===== config.mk =====
export PLATFORM = ihp-sg13g2
export DESIGN_NAME = demux_edge_counter_2ch
export DESIGN_NICKNAME = d
export VERILOG_FILES = /design/src/rtl/demux_edge_counter_2ch.sv
export SDC_FILE = /design/constraint.sdc
export NUM_CORES = 1
export LEC_CHECK = 0
export BUFFER_PORTS_ARGS = -buffer_cell sg13g2_buf_4
export CORE_MARGIN = 20
export CORE_UTILIZATION = 60
export CTS_CLUSTER_SIZE = 4
export DETAILED_ROUTE_END_ITERATION = 10
export PLACE_DENSITY = 0.94
export SYNTH_ARGS = -nofsm -noshare
export SYNTH_HDL_FRONTEND = slang
export SYNTH_SLANG_ARGS = --single-unit
export TNS_END_PERCENT = 20

===== constraint.sdc =====
create_clock -name clk -period 1.51 [get_ports clk]
set_clock_uncertainty 0.1 [all_clocks]
set_input_delay 0.0755 -clock clk [delete_from_list [all_inputs] [get_ports clk]]
set_output_delay 0.0755 -clock clk [all_outputs]
set_load 0.01 [all_outputs]

===== src/rtl/demux_edge_counter_2ch.sv =====
// Two-channel rising-edge counter on a 1-to-2 demux output, with saturating live
// counters and an IDLE/HOLD snapshot handshake that presents stable counts to a consumer.
//
//   state   | meaning
//   --------+-----------------------------------------------------------
//   ST_IDLE | no snapshot outstanding; snap_req captures live counts
//   ST_HOLD | snapshot presented on cnt0/cnt1; waiting for snap_ack
module demux_edge_counter_2ch #(
  parameter int unsigned CNT_W       = 8,
  parameter bit          CLR_ON_SNAP = 1'b1
) (
  input  logic             clk,
  input  logic             rst_n,
  input  logic [1:0]       demux_out,
  input  logic             clear,
  input  logic             snap_req,
  input  logic             snap_ack,
  output logic             snap_valid,
  output logic [CNT_W-1:0] cnt0,
  output logic [CNT_W-1:0] cnt1,
  output logic [1:0]       sat
);

  typedef enum logic {
    ST_IDLE = 1'b0,
    ST_HOLD = 1'b1
  } state_e;

  localparam logic [CNT_W-1:0] CNT_MAX  = '1;
  localparam logic [CNT_W-1:0] CNT_ZERO = '0;
  localparam logic [CNT_W-1:0] CNT_ONE  = {{(CNT_W-1){1'b0}}, 1'b1};

  state_e                 state_q;
  logic                   snap_valid_q;
  logic [CNT_W-1:0]       cnt0_q;
  logic [CNT_W-1:0]       cnt1_q;

  logic [1:0]             prev_q;
  logic [1:0][CNT_W-1:0]  live_q;
  logic [1:0][CNT_W-1:0]  live_d;
  logic [1:0]             sat_q;
  logic [1:0]             sat_d;

  logic [1:0]             rise;
  logic                   snap_fire;

  assign rise      = demux_out & ~prev_q;
  assign snap_fire = (state_q == ST_IDLE) && snap_req;

  // Priority: clear discards everything, then the snapshot reload, then normal counting.
  always_comb begin
    live_d = live_q;
    sat_d  = sat_q;
    for (int i = 0; i < 2; i++) begin
      if (clear) begin
        live_d[i] = CNT_ZERO;
        sat_d[i]  = 1'b0;
      end else if (snap_fire && CLR_ON_SNAP) begin
        live_d[i] = rise[i] ? CNT_ONE : CNT_ZERO;
      end else if (rise[i]) begin
        if (live_q[i] == CNT_MAX) begin
          sat_d[i] = 1'b1;
        end else begin
          live_d[i] = live_q[i] + CNT_ONE;
        end
      end
    end
  end

  always_ff @(posedge clk or negedge rst_n) begin
    if (!rst_n) begin
      prev_q <= 2'b00;
      live_q <= '0;
      sat_q  <= 2'b00;
    end else begin
      prev_q <= demux_out;
      live_q <= live_d;
      sat_q  <= sat_d;
    end
  end

  // Snapshot captures the pre-update live values, so a same-cycle clear or edge is not seen.
  always_ff @(posedge clk or negedge rst_n) begin
    if (!rst_n) begin
      state_q      <= ST_IDLE;
      snap_valid_q <= 1'b0;
      cnt0_q       <= CNT_ZERO;
      cnt1_q       <= CNT_ZERO;
    end else begin
      case (state_q)
        ST_IDLE: begin
          if (snap_req) begin
            cnt0_q       <= live_q[0];
            cnt1_q       <= live_q[1];
            snap_valid_q <= 1'b1;
            state_q      <= ST_HOLD;
          end
        end
        ST_HOLD: begin
          if (snap_ack) begin
            snap_valid_q <= 1'b0;
            state_q      <= ST_IDLE;
          end
        end
        default: begin
          snap_valid_q <= 1'b0;
          state_q      <= ST_IDLE;
        end
      endcase
    end
  end

  assign snap_valid = snap_valid_q;
  assign cnt0       = cnt0_q;
  assign cnt1       = cnt1_q;
  assign sat        = sat_q;

endmodule


==> reports/metrics.yaml <==
swShare_pct: 15.0
synth_comb_area_leader: "simple AND/OR/NAND/NOR gates"
synth-compound-area-share_pct: 9.31
die_h_um: 111
yosysSeqAreaShare_pct: 61.6
cp-start-kind: "flip-flop"
clkLatencyLatePin_ns: 0.22
drv_fanout: 0
wl_per_cell_um: 27.5
synthCells: 153
layout.nets: 211
p_sw_mw: 0.296
worstPathRequired_ns: 1.51
die-area_um2: 12300
path_max_fanout: 5
synthMuxAreaShare_pct: 7.81
p_leak_nw: 98.7
power_frac_seq_pct: 71.2
io_buffers: 25
synth_top_area_share_pct: 61.6
antenna_found_initial: 0
path_clk_slew_ns: 0.04
rsz0062_at_grt: "false"
setup_viol: 0
core.rowCount: 18
worst_ep_arrival_time_ns: 1.25
synth.avg_cell_area_um2: 19.7
drive_gt1_share_pct: 19.1
synth_nets: 160
dpl-instance-area_um2: 3430
hold_ws_ns: 0.198
initial_utilization_pct: 62.9
clk_path_buf_depth: 2
internal_power_mw: 1.67
vias_per_cell: 6.67
maxCapViolCount: 0
finalSetupTns_ns: 0
synth_area_um2: 3020
synth_common_cells: "38 x dfrbpq_1, 17 x o21ai_1, 14 x a21oi_1"
outcome: "finished clean"
grt_start_max_net_pins: 9
finalCritPeriodShare_pct: 83.2
fp.dieW_um: 111
ant_nets: 0
synth.distinct_cells: 18
htree_levels: 3
area_delta_synth_final_pct: 22.0
wirelength_mm: 5.61
core_area_um2: 4800
synth-seq-cells: 38
fmax_ghz: 0.796
relSlewSlack_pct: 87.2
grtUsageTotal_pct: 6.98
synth_area_leaders: "dfrbpq_1 62%, mux2_1 7.8%, o21ai_1 5.1%"
cts-resized-gates: 0
dp_hpwl_mm: 4.25
drcViolationCount: 0
yosys.area_share.simple_pct: 18.4
synth_largest_area_cell: "dfrbpq_1"
synth-xor-area-share_pct: 0
synth_flop_cell: "dfrbpq_1"
drtIter0Drc: 101
taps: 0
cts.sinks: 38
cts_tree: "built"
crit_type: "flip-flop to flip-flop"
drv_slew: 0
power_mw: 1.97
drt_pre_antenna_iters: 4
vias: 1360
p_clk_share_pct: 22.4
worst_pin_slew_ns: 0.321
n_antenna_cell: 0
hold_viol_final: 0
first_global_vias: 1357
reg2reg_slack_ns: 0.25
holdCritPathClass: "flip-flop to flip-flop"
crit_path_end_kind: "flip-flop"
grt-ovfl-total: 0
place_congestion: 0.489
cts_buffers: 9
synthMostInstantiatedCell: "dfrbpq_1"
io_pins: 26
yosysWarnings: 1
p_per_area_nw_per_um2: 534
fin_area_um2: 3690
post-route-min-period_ns: 1.26
grt_pass1_wl_mm: 9.22
ir_worst_vdd_mv: 4.54
cts-root-buf: "buf_4"
combPwrFrac_pct: 6.4
==> worst max-delay path, cell delays in order, from the launching register on <==
cell,delay [ns]
dfrbpq_1,0.23
nand4_1,0.22
nor3_1,0.32
nand4_1,0.18
a21oi_1,0.09
==> repair_timing <==
item,4_1_cts,5_1_grt
setup buffers,0,2
hold buffers,6,0
endpoints found under the hold margin,13,0
endpoints found under the setup margin,0,2
==> kinds of logic (layout without fill, tap and decap cells) <==
| family | Yosys count | in the layout |
|---|---|---|
| simple gates | 58 | 58 |
| flops | 38 | 38 |
| compound gates | 31 | 31 |
| mux | 13 | 13 |
| buf+inv | 13 | 64 |
==> layer usage <==
layer	global-route usage [%]	wire, um	vias to the layer above
Metal5	0	0	-
Metal4	0.553	429	0
Metal3	8.94	2110	68
Metal2	20.0	3070	620
Metal1	-	-	672
==> path summary, 6_finish.rpt <==
| check | start | end | cells after the start |
|---|---|---|---|
| max | live_q[12] | sat[1] | 4 |
| min in group asynchronous | rst_n | sat[0] | 2 |
| max in group asynchronous | rst_n | cnt1[5] | 4 |
| max reg2reg | live_q[12] | sat[1] | 4 |
| min reg2reg | sat[0] | sat[0] | 2 |
| min | sat[0] | sat[0] | 2 |
==> cell type report <==
type                    count  area [um^2]
flip-flops and latches     38         1860
fillers                   178         1110
multi-input cells         102         1070
repair buffers             45          566
clock buffers               9          131
inverters                   8         43.5
clock inverters             2         10.9
==> flip-flops by register name, summed over array words and instances, names as in the netlist <==
register,flops
cnt0,8
snap_valid,1
prev_q,2
cnt1,8
sat,2
state_q,1
live_q,16
==> layout by cell type (no fill, tap or decap) <==
cell / count
and2_1: 2
buf_4: 34
nor3_1: 8
buf_1: 12
nor3_2: 3
nand3_1: 2
nand4_1: 6
mux2_1: 13
a21oi_1: 14
o21ai_1: 17
nand2_1: 10
buf_2: 2
nand2b_1: 4
and3_1: 1
or3_1: 8
nor2b_1: 5
dfrbpq_1: 38
dlygate4sd3_1: 6
nor2_1: 9
inv_1: 10
==> power by group through the flow <==
stage                     clock network, mW  logic, mW  registers [mW]
after CTS                             0.452      0.124            1.40
final                                 0.442      0.125            1.40
after floorplan                           0     0.0547            1.42
after global routing                  0.487      0.137            1.40
after detailed placement                  0      0.114            1.42
after global placement                    0      0.109            1.41
==> through the flow <==
step                cells  worst slack [ns]  util, %
floorplan             153             0.508        -
finish                204             0.254     76.8
detailed placement    185             0.124     71.5
global route          204             0.156     76.8
global placement      185             0.332     71.5
CTS                   202             0.110     76.5
(Power assumes the default switching activity.)
